`src/rtl/trisc_uart_tx.sv`:
```
// TRISC CPU-port UART transmitter: write FIFO, 8N1 framer, sticky overflow status.
// Define TRISC_UART_PARITY_EN to insert an even-parity bit (8E1 framing).
module trisc_uart_tx #(
   parameter int unsigned CLKS_PER_BIT = 4,
   parameter int unsigned FIFO_DEPTH   = 4
) (
   input  logic       clk,
   input  logic       reset,
   input  logic       io_wr,
   input  logic [7:0] io_wr_data,
   input  logic       io_rd,
   output logic [7:0] io_rd_data,
   output logic       txd
);

   localparam int unsigned AW = $clog2(FIFO_DEPTH);
   localparam int unsigned PW = AW + 1;
   localparam logic [PW-1:0] PTR_ONE = PW'(1);
   localparam logic [15:0] TLOAD = 16'(CLKS_PER_BIT - 1);

`ifdef TRISC_UART_PARITY_EN
   typedef enum logic [2:0] {IDLE, START, DATA, PAR, STOP} state_e;
`else
   typedef enum logic [2:0] {IDLE, START, DATA, STOP} state_e;
`endif

   logic [7:0]    mem_q [FIFO_DEPTH];
   logic [PW-1:0] wr_ptr_q, wr_ptr_d;
   logic [PW-1:0] rd_ptr_q, rd_ptr_d;
   logic          ovf_q, ovf_d;
   state_e        state_q;
   logic [15:0]   timer_q;
   logic [2:0]    bit_cnt_q;
   logic [7:0]    shift_q;
   logic          txd_q;
`ifdef TRISC_UART_PARITY_EN
   logic          par_q;
`endif

   logic       empty, full, bit_end, pop, push, drop, busy;
   logic [7:0] head;

   assign empty   = (wr_ptr_q == rd_ptr_q);
   assign full    = (wr_ptr_q[AW] != rd_ptr_q[AW]) &&
                    (wr_ptr_q[AW-1:0] == rd_ptr_q[AW-1:0]);
   assign head    = mem_q[rd_ptr_q[AW-1:0]];
   assign bit_end = (timer_q == '0);
   // A pop frees the slot on the same edge, so a write to a full FIFO is still taken.
   assign pop     = !empty && ((state_q == IDLE) || ((state_q == STOP) && bit_end));
   assign push    = io_wr && (!full || pop);
   assign drop    = io_wr && full && !pop;
   assign busy    = (state_q != IDLE) || !empty;

   assign io_rd_data = {5'b0, ovf_q, full, busy};
   assign txd        = txd_q;

   always_comb begin
      wr_ptr_d = wr_ptr_q;
      rd_ptr_d = rd_ptr_q;
      ovf_d    = ovf_q;
      if (push) wr_ptr_d = wr_ptr_q + PTR_ONE;
      if (pop)  rd_ptr_d = rd_ptr_q + PTR_ONE;
      if (drop)       ovf_d = 1'b1;
      else if (io_rd) ovf_d = 1'b0;
   end

   always_ff @(posedge clk) begin
      if (push) mem_q[wr_ptr_q[AW-1:0]] <= io_wr_data;
   end

   always_ff @(posedge clk or negedge reset) begin
      if (!reset) begin
         wr_ptr_q  <= '0;
         rd_ptr_q  <= '0;
         ovf_q     <= 1'b0;
         state_q   <= IDLE;
         timer_q   <= '0;
         bit_cnt_q <= '0;
         shift_q   <= '0;
         txd_q     <= 1'b1;
`ifdef TRISC_UART_PARITY_EN
         par_q     <= 1'b0;
`endif
      end else begin
         wr_ptr_q <= wr_ptr_d;
         rd_ptr_q <= rd_ptr_d;
         ovf_q    <= ovf_d;
         unique case (state_q)
            IDLE: begin
               txd_q <= 1'b1;
               if (pop) begin
                  shift_q <= head;
`ifdef TRISC_UART_PARITY_EN
                  par_q   <= ^head;
`endif
                  timer_q <= TLOAD;
                  txd_q   <= 1'b0;
                  state_q <= START;
               end
            end
            START: begin
               if (bit_end) begin
                  timer_q   <= TLOAD;
                  bit_cnt_q <= '0;
                  txd_q     <= shift_q[0];
                  state_q   <= DATA;
               end else begin
                  timer_q <= timer_q - 16'd1;
               end
            end
            DATA: begin
               if (bit_end) begin
                  timer_q <= TLOAD;
                  if (bit_cnt_q == 3'd7) begin
`ifdef TRISC_UART_PARITY_EN
                     txd_q   <= par_q;
                     state_q <= PAR;
`else
                     txd_q   <= 1'b1;
                     state_q <= STOP;
`endif
                  end else begin
                     bit_cnt_q <= bit_cnt_q + 3'd1;
                     shift_q   <= {1'b0, shift_q[7:1]};
                     txd_q     <= shift_q[1];
                  end
               end else begin
                  timer_q <= timer_q - 16'd1;
               end
            end
`ifdef TRISC_UART_PARITY_EN
            PAR: begin
               if (bit_end) begin
                  timer_q <= TLOAD;
                  txd_q   <= 1'b1;
                  state_q <= STOP;
               end else begin
                  timer_q <= timer_q - 16'd1;
               end
            end
`endif
            STOP: begin
               if (bit_end) begin
                  // Back-to-back frames: the next start bit follows the stop bit directly.
                  if (pop) begin
                     shift_q <= head;
`ifdef TRISC_UART_PARITY_EN
                     par_q   <= ^head;
`endif
                     timer_q <= TLOAD;
                     txd_q   <= 1'b0;
                     state_q <= START;
                  end else begin
                     txd_q   <= 1'b1;
                     state_q <= IDLE;
                  end
               end else begin
                  timer_q <= timer_q - 16'd1;
               end
            end
            default: begin
               txd_q   <= 1'b1;
               state_q <= IDLE;
            end
         endcase
      end
   end

endmodule

```
`config.mk`:
```
export PLATFORM = ihp-sg13g2
export DESIGN_NAME = trisc_uart_tx
export DESIGN_NICKNAME = d
export VERILOG_FILES = /design/src/rtl/trisc_uart_tx.sv
export SDC_FILE = /design/constraint.sdc
export NUM_CORES = 1
export LEC_CHECK = 0
export ABC_AREA = 0
export BUFFER_PORTS_ARGS = -buffer_cell sg13g2_buf_4
export CORE_MARGIN = 22
export CORE_UTILIZATION = 52
export DETAILED_ROUTE_END_ITERATION = 10
export PLACE_DENSITY = 0.75
export SLEW_MARGIN = 10
export SYNTH_ARGS = -nofsm -noshare
export SYNTH_HDL_FRONTEND = slang
export SYNTH_SLANG_ARGS = --single-unit
```
`constraint.sdc`:
```
create_clock -name clk -period 1.37 [get_ports clk]
set_clock_uncertainty 0.15 [all_clocks]
set_input_delay 0.2055 -clock clk [delete_from_list [all_inputs] [get_ports clk]]
set_output_delay 0.2055 -clock clk [all_outputs]
set_load 0.1 [all_outputs]
```
`ihp-sg13g2_excerpts/config.mk`:
```
# Excerpt of ihp-sg13g2/config.mk
# The design's config.mk overrides what is set with ?=.
export DONT_USE_CELLS += \
sg13g2_lgcp_1 \
sg13g2_sighold \
sg13g2_slgcp_1 \
sg13g2_dfrbp_2
export IO_PLACER_V ?= Metal2
export IO_PLACER_H ?= Metal3
export CORE_MARGIN ?= 17.5
export PLACE_DENSITY ?= 0.65
export MIN_ROUTING_LAYER    ?= Metal2
export MAX_ROUTING_LAYER    ?= Metal5
```
`ihp-sg13g2_excerpts/tech.lef`:
```
# Excerpt of ihp-sg13g2/lef/sg13g2_tech.lef
LAYER Metal1
  TYPE ROUTING ;
  DIRECTION HORIZONTAL ;
  PITCH 0.42 ;
  WIDTH 0.16 ;
END Metal1
LAYER Metal2
  TYPE ROUTING ;
  DIRECTION VERTICAL ;
  PITCH 0.48 ;
  WIDTH 0.20 ;
END Metal2
LAYER Metal3
  TYPE ROUTING ;
  DIRECTION HORIZONTAL ;
  PITCH 0.42 ;
  WIDTH 0.20 ;
END Metal3
LAYER Metal4
  TYPE ROUTING ;
  DIRECTION VERTICAL ;
  PITCH 0.48 ;
  WIDTH 0.20 ;
END Metal4
LAYER Metal5
  TYPE ROUTING ;
  DIRECTION HORIZONTAL ;
  PITCH 0.42 ;
  WIDTH 0.20 ;
END Metal5
# Excerpt of ihp-sg13g2/lef/sg13g2_stdcell.lef
SITE CoreSite
  CLASS CORE ;
  SIZE 0.48 BY 3.78 ;
END CoreSite
```
`ihp-sg13g2_excerpts/setRC.tcl`:
```
# Excerpt of ihp-sg13g2/setRC.tcl
# kohm/um and pF/um, for estimates until the routed wires are extracted.
set_layer_rc -layer Metal2 -resistance 2.53519E-03 -capacitance 1.69121E-04
set_layer_rc -layer Metal3 -resistance 1.54329E-03 -capacitance 1.82832E-04
set_layer_rc -layer Metal4 -resistance 6.31424E-04 -capacitance 1.66454E-04
set_layer_rc -layer Metal5 -resistance 6.84051E-04 -capacitance 8.57431E-05
set_wire_rc -signal -resistance 2.07259E-03 -capacitance 1.73072E-04
set_wire_rc -clock -resistance 2.48603E-03 -capacitance 1.44812E-04
```
`ihp-sg13g2_excerpts/cells.lib`:
```
/* Parts of the Liberty data used for synthesis and timing (excerpt, values as in the source).
   Cells: for some kinds of gate, the type with the most total area after synthesis (run 1). Some
   cells of the worst setup path after synthesis (run 1) are included. Delay tables are given for
   some arcs of that path, cut to the rows and columns near its slews and loads. Everything else is
   left out. */
/* ihp-sg13g2/lib/sg13g2_stdcell_typ_1p20V_25C.lib */
library (sg13g2_stdcell_typ_1p20V_25C) {
  delay_model : table_lookup;
  capacitive_load_unit (1,pf);
  leakage_power_unit : "1pW";
  time_unit : "1ns";
  voltage_unit : "1V";
  nom_temperature : 25;
  nom_voltage : 1.2;
  operating_conditions (sg13g2_stdcell_typ_1p20V_25C) {
    process : 1;
    temperature : 25;
    voltage : 1.2;
  }
  lu_table_template (TIMING_DELAY_7x7ds1) {
    variable_1 : input_net_transition;
    variable_2 : total_output_net_capacitance;
  }
  cell (sg13g2_a21oi_2) {
    area : 14.5152;
    pin (Y) {
      direction : "output";
      function : "!((A1*A2)+B1)";
      max_capacitance : 0.6;
      timing () {
        related_pin : "A1";
        timing_sense : negative_unate;
        timing_type : combinational;
        cell_fall (TIMING_DELAY_7x7ds1) {
          index_1 ("0.0186, 0.0966");
          index_2 ("0.001, 0.0468");
          values ( \
            "0.0360945, 0.133629", \
            "0.0637239, 0.17566" \
          );
        }
      }
    }
    pin (A1) {
      direction : "input";
      capacitance : 0.00581304;
      rise_capacitance : 0.00575811;
      fall_capacitance : 0.00586796;
    }
    pin (A2) {
      direction : "input";
      capacitance : 0.00608028;
      rise_capacitance : 0.00617136;
      fall_capacitance : 0.0059892;
    }
    pin (B1) {
      direction : "input";
      capacitance : 0.00564011;
      rise_capacitance : 0.00578165;
      fall_capacitance : 0.00549856;
    }
  }
  cell (sg13g2_and3_1) {
    area : 12.7008;
    pin (X) {
      direction : "output";
      function : "(A*B*C)";
      max_capacitance : 0.3;
      timing () {
        related_pin : "A";
        timing_sense : positive_unate;
        timing_type : combinational;
        cell_rise (TIMING_DELAY_7x7ds1) {
          index_1 ("0.0966, 0.174");
          index_2 ("0.001, 0.0234");
          values ( \
            "0.1217, 0.197818", \
            "0.144849, 0.222502" \
          );
        }
      }
    }
    pin (A) {
      direction : "input";
      capacitance : 0.00253572;
      rise_capacitance : 0.0025286;
      fall_capacitance : 0.00254283;
    }
    pin (B) {
      direction : "input";
      capacitance : 0.00251441;
      rise_capacitance : 0.00255653;
      fall_capacitance : 0.00247229;
    }
    pin (C) {
      direction : "input";
      capacitance : 0.00252248;
      rise_capacitance : 0.00257661;
      fall_capacitance : 0.00246835;
    }
  }
  cell (sg13g2_buf_1) {
    area : 7.2576;
    cell_leakage_power : 110.317;
    pin (X) {
      direction : "output";
      function : "A";
      max_capacitance : 0.3;
    }
    pin (A) {
      direction : "input";
      capacitance : 0.00226339;
      rise_capacitance : 0.00229273;
      fall_capacitance : 0.00223405;
    }
  }
  cell (sg13g2_buf_8) {
    area : 23.5872;
    pin (X) {
      direction : "output";
      function : "A";
      max_capacitance : 2.4;
      timing () {
        related_pin : "A";
        timing_sense : positive_unate;
        timing_type : combinational;
        cell_rise (TIMING_DELAY_7x7ds1) {
          index_1 ("0.0186, 0.0966");
          index_2 ("0.001, 0.1872");
          values ( \
            "0.0558704, 0.128711", \
            "0.0936785, 0.167695" \
          );
        }
      }
    }
    pin (A) {
      direction : "input";
      capacitance : 0.00856578;
      rise_capacitance : 0.00870885;
      fall_capacitance : 0.00842272;
    }
  }
  cell (sg13g2_dfrbpq_1) {
    area : 48.9888;
    cell_leakage_power : 510.516;
    pin (Q) {
      direction : "output";
      function : "IQ";
      max_capacitance : 0.3;
    }
    pin (CLK) {
      direction : "input";
      capacitance : 0.00276968;
      rise_capacitance : 0.00296935;
      fall_capacitance : 0.00253673;
    }
    pin (D) {
      direction : "input";
      capacitance : 0.00141962;
      rise_capacitance : 0.00140953;
      fall_capacitance : 0.00142972;
    }
    pin (RESET_B) {
      direction : "input";
      capacitance : 0.00508666;
      rise_capacitance : 0.00509659;
      fall_capacitance : 0.00507838;
    }
    ff (IQ,IQN) {
      clear : "RESET_B'";
      clocked_on : "CLK";
      next_state : "D";
    }
  }
  cell (sg13g2_mux2_1) {
    area : 18.144;
    cell_leakage_power : 246.339;
    pin (X) {
      direction : "output";
      function : "(!S*A0)+(S*A1)";
      max_capacitance : 0.3;
    }
    pin (A0) {
      direction : "input";
      capacitance : 0.00278055;
      rise_capacitance : 0.00282301;
      fall_capacitance : 0.00273808;
    }
    pin (A1) {
      direction : "input";
      capacitance : 0.00288461;
      rise_capacitance : 0.0029269;
      fall_capacitance : 0.00284232;
    }
    pin (S) {
      direction : "input";
      capacitance : 0.00505031;
      rise_capacitance : 0.00509659;
      fall_capacitance : 0.00500403;
    }
  }
  cell (sg13g2_nor4_2) {
    area : 21.7728;
    pin (Y) {
      direction : "output";
      function : "!(A+B+C+D)";
      max_capacitance : 0.6;
      timing () {
        related_pin : "A";
        timing_sense : negative_unate;
        timing_type : combinational;
        cell_rise (TIMING_DELAY_7x7ds1) {
          index_1 ("0.0186, 0.0966, 0.174");
          index_2 ("0.001, 0.0468, 0.078");
          values ( \
            "0.111204, 0.386114, 0.570494", \
            "0.13666, 0.41212, 0.597162", \
            "0.153314, 0.431654, 0.616906" \
          );
        }
      }
    }
    pin (A) {
      direction : "input";
      capacitance : 0.00575888;
      rise_capacitance : 0.00569235;
      fall_capacitance : 0.0058254;
    }
    pin (B) {
      direction : "input";
      capacitance : 0.00571716;
      rise_capacitance : 0.00569981;
      fall_capacitance : 0.0057345;
    }
    pin (C) {
      direction : "input";
      capacitance : 0.00567206;
      rise_capacitance : 0.00570015;
      fall_capacitance : 0.00564397;
    }
    pin (D) {
      direction : "input";
      capacitance : 0.00553397;
      rise_capacitance : 0.00571868;
      fall_capacitance : 0.00534926;
    }
  }
  cell (sg13g2_o21ai_1) {
    area : 9.072;
    cell_leakage_power : 126.64;
    pin (Y) {
      direction : "output";
      function : "!((A1+A2)*B1)";
      max_capacitance : 0.3;
    }
    pin (A1) {
      direction : "input";
      capacitance : 0.00337155;
      rise_capacitance : 0.00346418;
      fall_capacitance : 0.00327892;
    }
    pin (A2) {
      direction : "input";
      capacitance : 0.0033406;
      rise_capacitance : 0.00352754;
      fall_capacitance : 0.00315366;
    }
    pin (B1) {
      direction : "input";
      capacitance : 0.00320963;
      rise_capacitance : 0.00329962;
      fall_capacitance : 0.00311964;
    }
  }
  cell (sg13g2_xnor2_1) {
    area : 14.5152;
    cell_leakage_power : 194.767;
    pin (Y) {
      direction : "output";
      function : "!(A^B)";
      max_capacitance : 0.3;
    }
    pin (A) {
      direction : "input";
      capacitance : 0.00562179;
      rise_capacitance : 0.00565498;
      fall_capacitance : 0.0055886;
    }
    pin (B) {
      direction : "input";
      capacitance : 0.00508831;
      rise_capacitance : 0.00510961;
      fall_capacitance : 0.00506701;
    }
  }
}
```
### The excerpt's cells in the synthesized netlist (run 1)

Cells by type
* dfrbpq_1: number 69, total area 3380.2 µm²
* mux2_1: number 49, total area 889.1 µm²
* o21ai_1: number 20, total area 181.4 µm²
* xnor2_1: number 11, total area 159.7 µm²
* buf_1: number 17, total area 123.4 µm²
* and3_1: number 4, total area 50.8 µm²
* buf_8: number 1, total area 23.6 µm²
* nor4_2: number 1, total area 21.8 µm²
* a21oi_2: number 1, total area 14.5 µm²
* other types (24): number 120, total area 1349.8 µm²
* total: number 293, total area 6194.2 µm²

### Worst setup path after synthesis (run 1), arc by arc

OpenSTA, ideal clock, no wires.

* path type: register to register
* launch clock arrival: 0.0000 ns

Arcs
* dfrbpq_1: arc CLK -> Q, edge in and out rise -> fall, slew at the input 0.0000 ns, fanout 8, load capacitance 0.0260 pF, cell delay 0.2058 ns
* nor4_2: arc A -> Y, edge in and out fall -> rise, slew at the input 0.0863 ns, fanout 4, load capacitance 0.0106 pF, cell delay 0.1907 ns
* and3_1: arc A -> X, edge in and out rise -> rise, slew at the input 0.1515 ns, fanout 1, load capacitance 0.0087 pF, cell delay 0.1647 ns
* buf_8: arc A -> X, edge in and out rise -> rise, slew at the input 0.0566 ns, fanout 8, load capacitance 0.0268 pF, cell delay 0.0845 ns
* a21oi_2: arc A1 -> Y, edge in and out rise -> fall, slew at the input 0.0285 ns, fanout 7, load capacitance 0.0224 pF, cell delay 0.0860 ns
* nor3_2: arc B -> Y, edge in and out fall -> rise, slew at the input 0.0883 ns, fanout 9, load capacitance 0.0430 pF, cell delay 0.2783 ns
* mux2_1: arc S -> X, edge in and out rise -> fall, slew at the input 0.2997 ns, fanout 1, load capacitance 0.0014 pF, cell delay 0.2192 ns

* arrival time: 1.2291 ns
* data required time: 1.0984 ns
* slack: -0.1307 ns

==> results of run 1 <==
-- synthesized netlist by cell type, drive strengths merged --
cell type / number / share of area
nor4: 3 / 0.0070
and2: 6 / 0.0088
nand2b: 6 / 0.0088
nor2: 15 / 0.018
xnor2: 11 / 0.026
nand3b: 2 / 0.0041
nand3: 6 / 0.0088
nand4: 2 / 0.0035
and3: 4 / 0.0082
a21oi: 8 / 0.013
a221oi: 5 / 0.012
or3: 3 / 0.0062
mux2: 49 / 0.14
tiehi: 1 / 0.0012
nor2b: 4 / 0.0059
a21o: 6 / 0.012
or4: 1 / 0.0023
o21ai: 20 / 0.029
tielo: 1 / 0.0012
inv: 9 / 0.0079
xor2: 2 / 0.0047
buf: 22 / 0.030
nor3: 9 / 0.017
a22oi: 4 / 0.0070
or2: 2 / 0.0029
nand2: 15 / 0.018
dfrbpq: 69 / 0.55
mux4: 8 / 0.049
-- worst min-delay path by stage --
stage                  endpoint  slack (ns)  cells past startpoint
floorplan           timer_q[15]        0.10                      2
global placement    timer_q[15]        0.12                      2
detailed placement  timer_q[15]        0.12                      2
CTS                 timer_q[15]        0.13                      2
global route        timer_q[15]        0.15                      2
finish              timer_q[15]        0.13                      2
-- metal layers --
metal,track usage,wire [µm]
Metal5,0,0
Metal4,0,544
Metal3,0.09231,4130
Metal2,0.1669,5639
-- critical path, stage by stage, from the launching register on --
cell and delay (ns):
dfrbpq_2 0.19, xnor2_1 0.13, nand3b_1 0.18, nor2_2 0.12
inv_4 0.05, buf_16 0.09
-- metrics by stage --
stage            util  hold WS, ns  power [mW]
6_report       0.6943       0.1318       8.465
3_5_place_dp   0.6111       0.1216       6.713
5_1_grt        0.6943       0.1522       8.861
3_3_place_gp   0.6111       0.1206       6.623
2_1_floorplan       -       0.1040       6.006
4_1_cts        0.6805       0.1319       8.358
-- cell type report --
| cell class | instances | share of cell area |
|---|---|---|
| tie cells | 37 | 0.03354 |
| clock inverters | 11 | 0.007478 |
| inverters | 9 | 0.006798 |
| repair buffers | 111 | 0.1514 |
| flip-flops and latches | 69 | 0.4233 |
| clock buffers | 17 | 0.04895 |
| multi-input cells | 191 | 0.3286 |
-- sequential cells by signal, summed over array words and instances (netlist names) --
signal     flops
txd            1
mem_q         32
ovf_q          1
state_q        2
wr_ptr_q       3
shift_q        8
timer_q       16
bit_cnt_q      3
rd_ptr_q       3
-- power by group --
part | total, mW | switching, mW | internal, mW
sequential | 4.25 | 0.307 | 3.95
combinational | 2.75 | 1.22 | 1.53
clock | 1.46 | 0.559 | 0.903
-- kinds of logic (layout without fill, tap and decap cells) --
| family | after synthesis | in the layout |
|---|---|---|
| AOI/OAI and AO/OA | 43 | 43 |
| xor gates and xnor gates | 13 | 13 |
| buffers and inverters | 31 | 148 |
| DFF | 69 | 69 |
| muxes | 57 | 57 |
| other | 2 | 37 |
| and+or+nand+nor | 78 | 78 |
-- cell usage in the layout, fill, tap and decap left out, types with 3 or more instances in the layout --
master	netlist	final
a21o_1	6	5
a21oi_1	7	5
a21oi_2	1	3
a221oi_1	5	5
a22oi_1	4	4
and2_1	6	6
and3_1	4	3
buf_1	17	63
buf_2	4	12
buf_4	0	17
buf_8	1	24
dfrbpq_1	69	64
dfrbpq_2	0	5
dlygate4sd3_1	0	11
inv_1	9	19
mux2_1	49	49
mux4_1	8	8
nand2_1	15	14
nand2b_1	6	6
nand3_1	6	6
nor2_1	15	13
nor2b_1	4	4
nor3_2	3	7
o21ai_1	20	20
or3_1	3	3
tiehi	1	32
tielo	1	5
xnor2_1	11	11
-- what timing repair did --
action | CTS | global route
endpoints found under the hold margin | 37 | 0
setup buffers | 12 | 12
pin swaps | 12 | 15
gates resized for setup | 14 | 20
endpoints found under the setup margin | 32 | 61
hold buffers | 11 | 0
==> metrics.cfg, run 1 <==
[finish]
final_net_count=448
area_growth_pct=29.26
num_antenna_cells=0
multi_input_area_um2=2631
drive_gt1_frac=0.1730
fillers=518
final_cell_area_um2=8007
register_area_um2=3389
fin_cells=445

[clocking]
insertion_delay_ns=0.33
cts_root_buffer=buf_4
clock-sinks=69
cts_tree=done
htree_levels=4
clockBufferDepth=2
clk_pin_slew_ns=0.03
numCtsBuffers=17

[run_status]
outcome=finished, violations left
violations=max-fanout violations, negative setup slack

[route]
drt_wl_total_mm=10.31
num_vias=2593
drc_errors=0
dr.pass1.iters=4
ant_nets=0
drt-initial-drc-count=140
wire_per_inst_um=23.18
viasPerCell=5.827

[worst_hold_path]
hold_class=register to register
hold_start=timer_q[15]

[placement]
placed_area_um2=7047
port_buffers=15
detailedPlacementHpwl_mm=7.386
gp_routability_congestion=0.4791
placed_cells=384
pre_cts_slack_ns=-0.04749

[critical_path]
startpoint=wr_ptr_q[0]
cp.required_ns=1.01
crit_type=register to primary output
endpoint_kind=primary output
critPathArrivalTime_ns=1.10
critPathMaxFanout=2
rr_endpoint=mem_q[2][6]
r2r-start=wr_ptr_q[0]
cp-start-kind=register
endpoint=io_rd_data[0]
ff2ff_path_depth=7
r2r_setup_slack_ns=-0.06

[floorplanning]
dieArea_um2=23450
initial_core_util=0.5371
design.core.area_um2=11530
dieWidth_um=153.1
nWellTaps=0
chipHeight_um=153.1
row_count=28
ios=21

[grt]
overflow=0
grt_usage=0.06252
grt_pass1_wl_mm=16.55
antenna_found_initial=0
first_global_vias=2645
grt_start_max_net_pins=17

[timing]
drv_slew=0
fmax_mhz=689.3
setup_viol=34
worstMarginPinSlew_ns=0.2554
setup_ws_ns=-0.08065
max-slew-margin-rel=0.8981
fin_setup_tns_ns=-1.065
drv_fanout=1
finalCriticalPeriod_ns=1.451
hold_violations=0
period_share=1.059
rsz0062_at_grt=yes

[logic_synthesis]
synthXorXnorAreaFrac=0.03046
yosys_warnings=1
synthSimpleGateAreaFrac=0.1183
synth_cell_types=33
postSynthCellCount=293
synth.avg_cell_area_um2=21.14
yosysSeqAreaShare=0.5457
yosys_register_bits=69
synth_compound_area_frac=0.07291
muxShareOfSynthArea=0.1927
syn_area_um2=6194
synth_comb_area_leader=multiplexers

[power_and_ir_drop]
worst_ir_drop_vdd_v=0.007788
p_leak_nw=281.1
powerDensity_nw_per_um2=1057

[job]
max-cap-violations=0

No activity file was read; power rests on OpenSTA's default activity.
==> run 2: changes to the inputs <==
--- a/constraint.sdc
+++ b/constraint.sdc
@@ -3,3 +3,3 @@
 set_input_delay 0.2055 -clock clk [delete_from_list [all_inputs] [get_ports clk]]
 set_output_delay 0.2055 -clock clk [all_outputs]
-set_load 0.1 [all_outputs]
+set_load 0.005 [all_outputs]
==> metrics.cfg, run 2 (synthesis gave the netlist of run 1 again) <==
[timing]
drv_fanout=1
setup_viol=34
worstMarginPinSlew_ns=0.2281
period_share=1.034
rsz0062_at_grt=yes
finalCriticalPeriod_ns=1.416
hold_violations=0
setup_ws_ns=-0.04615
fmax_mhz=706.1
drv_slew=0
max-slew-margin-rel=0.9090
fin_hold_ws_ns=0.07189

[power_and_ir_drop]
worst_ir_drop_vdd_v=0.01680
powerDensity_nw_per_um2=1048
power_mw=8.315
p_leak_nw=292.4

[finish]
final_cell_area_um2=7936
area_growth_pct=28.12
drive_gt1_frac=0.1705
fillers=483
final_cell_mix=dfrbpq_1 (62), buf_1 (59), mux2_1 (49)
final_common_cell=dfrbpq_1
num_antenna_cells=0
final_net_count=443
register_area_um2=3393
multi_input_area_um2=2609
largest_reg_flops=32
final_util=0.6882
fin_cells=440

[worst_hold_path]
hold_class=input pin to asynchronous set/reset pin

[critical_path]
critPathArrivalTime_ns=1.06
cp_top_family=simple AND/OR/NAND/NOR gates
cp-start-kind=register
crit_chain=xor2_1 > nand3b_1 > nor2_2 > inv_4 > buf_4
crit_type=register to primary output
endpoint_kind=primary output
cp.required_ns=1.01
worst-path-stages=5
ff2ff_path_depth=7
slowest_delay_ns=0.19
path_buf_inv=2
critPathMaxFanout=3
cp_slowest_cell=dfrbpq_2

[placement]
detailedPlacementHpwl_mm=7.290
placed_area_um2=7063
gp_routability_congestion=0.4795
placed_cells=388
port_buffers=15

[floorplanning]
nWellTaps=0
chipHeight_um=153.1
design.core.area_um2=11530
initial_core_util=0.5371
dieWidth_um=153.1
row_count=28
dieArea_um2=23450
ios=21

[clocking]
cts_tree=done
numCtsBuffers=17
cts_root_buffer=buf_4
insertion_delay_ns=0.33
htree_levels=4
clk_pin_slew_ns=0.03
clockBufferDepth=2
clock-sinks=69

[route]
wl_metal4_um=272
metal2Wirelength_mm=5.690
dr.pass1.iters=4
wl_metal3_mm=4.183
viasPerCell=5.839
drc_errors=0
wire_per_inst_um=23.15
drt-initial-drc-count=125
drt_wl_total_mm=10.18
ant_nets=0
num_vias=2569

[run_status]
outcome=finished, violations left
violations=max-fanout violations, negative setup slack

[grt]
grt_pass1_wl_mm=16.56
antenna_found_initial=0
overflow=0
first_global_vias=2733
grt_usage=0.06193
grt_start_max_net_pins=17

[job]
max-cap-violations=0

run 2: changes by cell type in the layout (fill, tap and decap cells not counted), sizes merged:
cell         change
dlygate4sd3      -1
buf              -4
run 2: final cells by class:
cell class | instances | share of cell area
sequential | 69 | 0.4275
multi-input combinational | 191 | 0.3288
tie | 37 | 0.03384
inverter | 9 | 0.006859
clock buffer | 17 | 0.04938
timing repair buffer | 106 | 0.1461
clock inverter | 11 | 0.007545
run 2: through the flow:
| stage | setup WS [ns] | TNS (ns) |
|---|---|---|
| after floorplan | -0.08165 | -1.017 |
| after global placement | -0.04107 | -0.5075 |
| after detailed placement | -0.04434 | -0.7068 |
| after CTS | -0.02715 | -0.2116 |
| after global routing | -0.1223 | -3.966 |
| final | -0.04615 | -0.8753 |
run 2: repair_timing:
action	4_1_cts	5_1_grt
hold endpoints to repair	34	0
setup endpoints to repair	48	63
setup buffers	6	15
pin swaps	6	22
hold buffers	10	0
gates resized for setup	10	23
run 2: worst paths after layout:
| path | to | slack (ns) | from |
|---|---|---|---|
| setup / recovery | io_rd_data[0] | -0.05 | rd_ptr_q[2] |
| hold / removal | timer_q[9] | 0.07 | reset |
| setup reg to reg | mem_q[1][6] | -0.04 | timer_q[3] |
| hold reg to reg | timer_q[15] | 0.13 | timer_q[15] |
| max in group asynchronous | wr_ptr_q[1] | 0.84 | reset |
| min in group clk | timer_q[15] | 0.13 | timer_q[15] |
run 2: where the power goes:
part	internal, mW	switching, mW
clock	0.903	0.575
sequential	3.95	0.302
combinational	1.54	1.04
total	6.39	1.92
run 2: metal layers:
metal   vias up  global-route usage  part of all wire
Metal1     1355                   -                 -
Metal2     1148              0.1628              0.56
Metal3       60             0.09335              0.41
Metal4        6                   0             0.027
Metal5        -                   0            0.0036
==> run 3: changes to the inputs <==
SETUP_SLACK_MARGIN = 0.5   (was default)
==> metrics.cfg, run 3 (synthesis gave the netlist of run 1 again) <==
[job]
max-cap-violations=0

[timing]
rsz0062_at_grt=yes
fin_hold_ws_ns=0.02501
fmax_mhz=639.9
hold_violations=0
setup_ws_ns=-0.1928
max-slew-margin-rel=0.9021
worstMarginPinSlew_ns=0.2454
drv_fanout=1
period_share=1.141
drv_slew=0
finalCriticalPeriod_ns=1.563
setup_viol=65

[critical_path]
ff2ff_path_depth=8
cp-start-kind=register
r2r-start=timer_q[5]
r2r_setup_slack_ns=-0.19
endpoint_kind=register
critPathMaxFanout=4
crit_type=register to register
critPathArrivalTime_ns=1.63
rr_endpoint=timer_q[3]
cp.required_ns=1.44

[clocking]
htree_levels=4
clock-sinks=69
insertion_delay_ns=0.34
cts_tree=done
numCtsBuffers=17
clk_pin_slew_ns=0.03
clockBufferDepth=2
cts_root_buffer=buf_4

[power_and_ir_drop]
power_frac_comb=0.311
pwr-share-seq=0.507
power_frac_clock=0.181
p_switching_mw=2.009
p_leak_nw=277.7
p_int_mw=6.435
worst_ir_drop_vdd_v=0.009762
powerDensity_nw_per_um2=1026
swShare=0.2379

[grt]
first_global_vias=2792
overflow=0
grtUsagemetal3=0.09587
antenna_found_initial=0
grt_pass1_wl_mm=17.57
grt_start_max_net_pins=17
use_metal4=0
busiest_layer=Metal2
use_metal2=0.1786
grt_usage=0.06608

[worst_hold_path]
holdPathStages=4
hold_class=input pin to register
hold_start=io_wr
min_to=wr_ptr_q[1]

[floorplanning]
ios=21
dieWidth_um=153.1
dieArea_um2=23450
initial_core_util=0.5371
nWellTaps=0
design.core.area_um2=11530
row_count=28
chipHeight_um=153.1

[route]
ant_nets=0
dr.pass1.iters=5
num_vias=2675
drt-initial-drc-count=173
drt_wl_total_mm=11.26
drc_errors=0
viasPerCell=5.828
wire_per_inst_um=24.53

[placement]
port_buffers=15
detailedPlacementHpwl_mm=7.396
gp_routability_congestion=0.4795
placed_area_um2=7038

[finish]
final_cell_area_um2=8226
fillers=474
final_net_count=458
final_util=0.7133
final_common_cell=buf_1
drive_gt1_frac=0.2070
area_growth_pct=32.81
multi_input_area_um2=2658
num_antenna_cells=0
register_area_um2=3393
largest_reg_flops=32
final_cell_mix=buf_1 (69), dfrbpq_1 (62), mux2_1 (49)

[run_status]
outcome=finished, violations left
violations=max-fanout violations, negative setup slack

-- run 3: worst max-delay path by stage --
| stage | from | to | slack, ns |
|---|---|---|---|
| final | timer_q[5] | timer_q[3] | -0.19 |
| after global routing | timer_q[5] | timer_q[3] | -0.27 |
| after CTS | rd_ptr_q[1] | io_rd_data[0] | -0.06 |
| after detailed placement | timer_q[3] | mem_q[3][7] | -0.05 |
| after global placement | timer_q[1] | mem_q[3][4] | -0.03 |
| after floorplan | timer_q[1] | mem_q[1][0] | -0.08 |
-- run 3: timing repair --
item | in CTS | in global routing
hold endpoints to repair | 36 | 0
setup buffers | 26 | 8
endpoints found under the setup margin | 73 | 73
gates resized for setup | 40 | 13
pin swaps | 31 | 21
hold buffers | 11 | 0
-- run 3: final cells by class --
class / instances / area share
clock buffer: 21 / 0.05117
clock inverter: 11 / 0.007278
inverter: 9 / 0.006837
multi-input combinational: 191 / 0.3231
sequential: 69 / 0.4124
tie: 37 / 0.03264
timing repair buffer: 121 / 0.1665
-- run 3: metal layers --
metal / up-vias / wire length [µm]
Metal2: 1213 / 6435
Metal3: 79 / 4350
Metal1: 1383 / -
Metal5: - / 0
Metal4: 0 / 473
-- run 3: power by group through the flow --
stage	Combinational, mW	Clock [mW]	Sequential [mW]
after floorplan	1.65	0	4.23
after global placement	2.23	0	4.27
after detailed placement	2.29	0	4.30
after CTS	2.54	1.56	4.28
after global routing	2.83	1.65	4.35
final	2.63	1.53	4.28
-- run 3: stage by stage --
step                      cells  setup TNS (ns)  total power, mW  setup slack [ns]
final                       459          -3.416            8.444           -0.1928
after global routing        459          -8.560            8.829           -0.2715
after detailed placement    382         -0.9316            6.589          -0.05382
after global placement      382         -0.3227            6.502          -0.03086
after CTS                   451         -0.9920            8.381          -0.06455
after floorplan             328          -1.006            5.884          -0.08095
-- run 3: critical path: stages (launching register included) --
cell and delay [ns]:
dfrbpq_1 0.19, nor3_2 0.12, buf_1 0.15, nand3_1 0.17
buf_2 0.13, o21ai_1 0.17, buf_2 0.15, o21ai_1 0.08
mux2_1 0.13
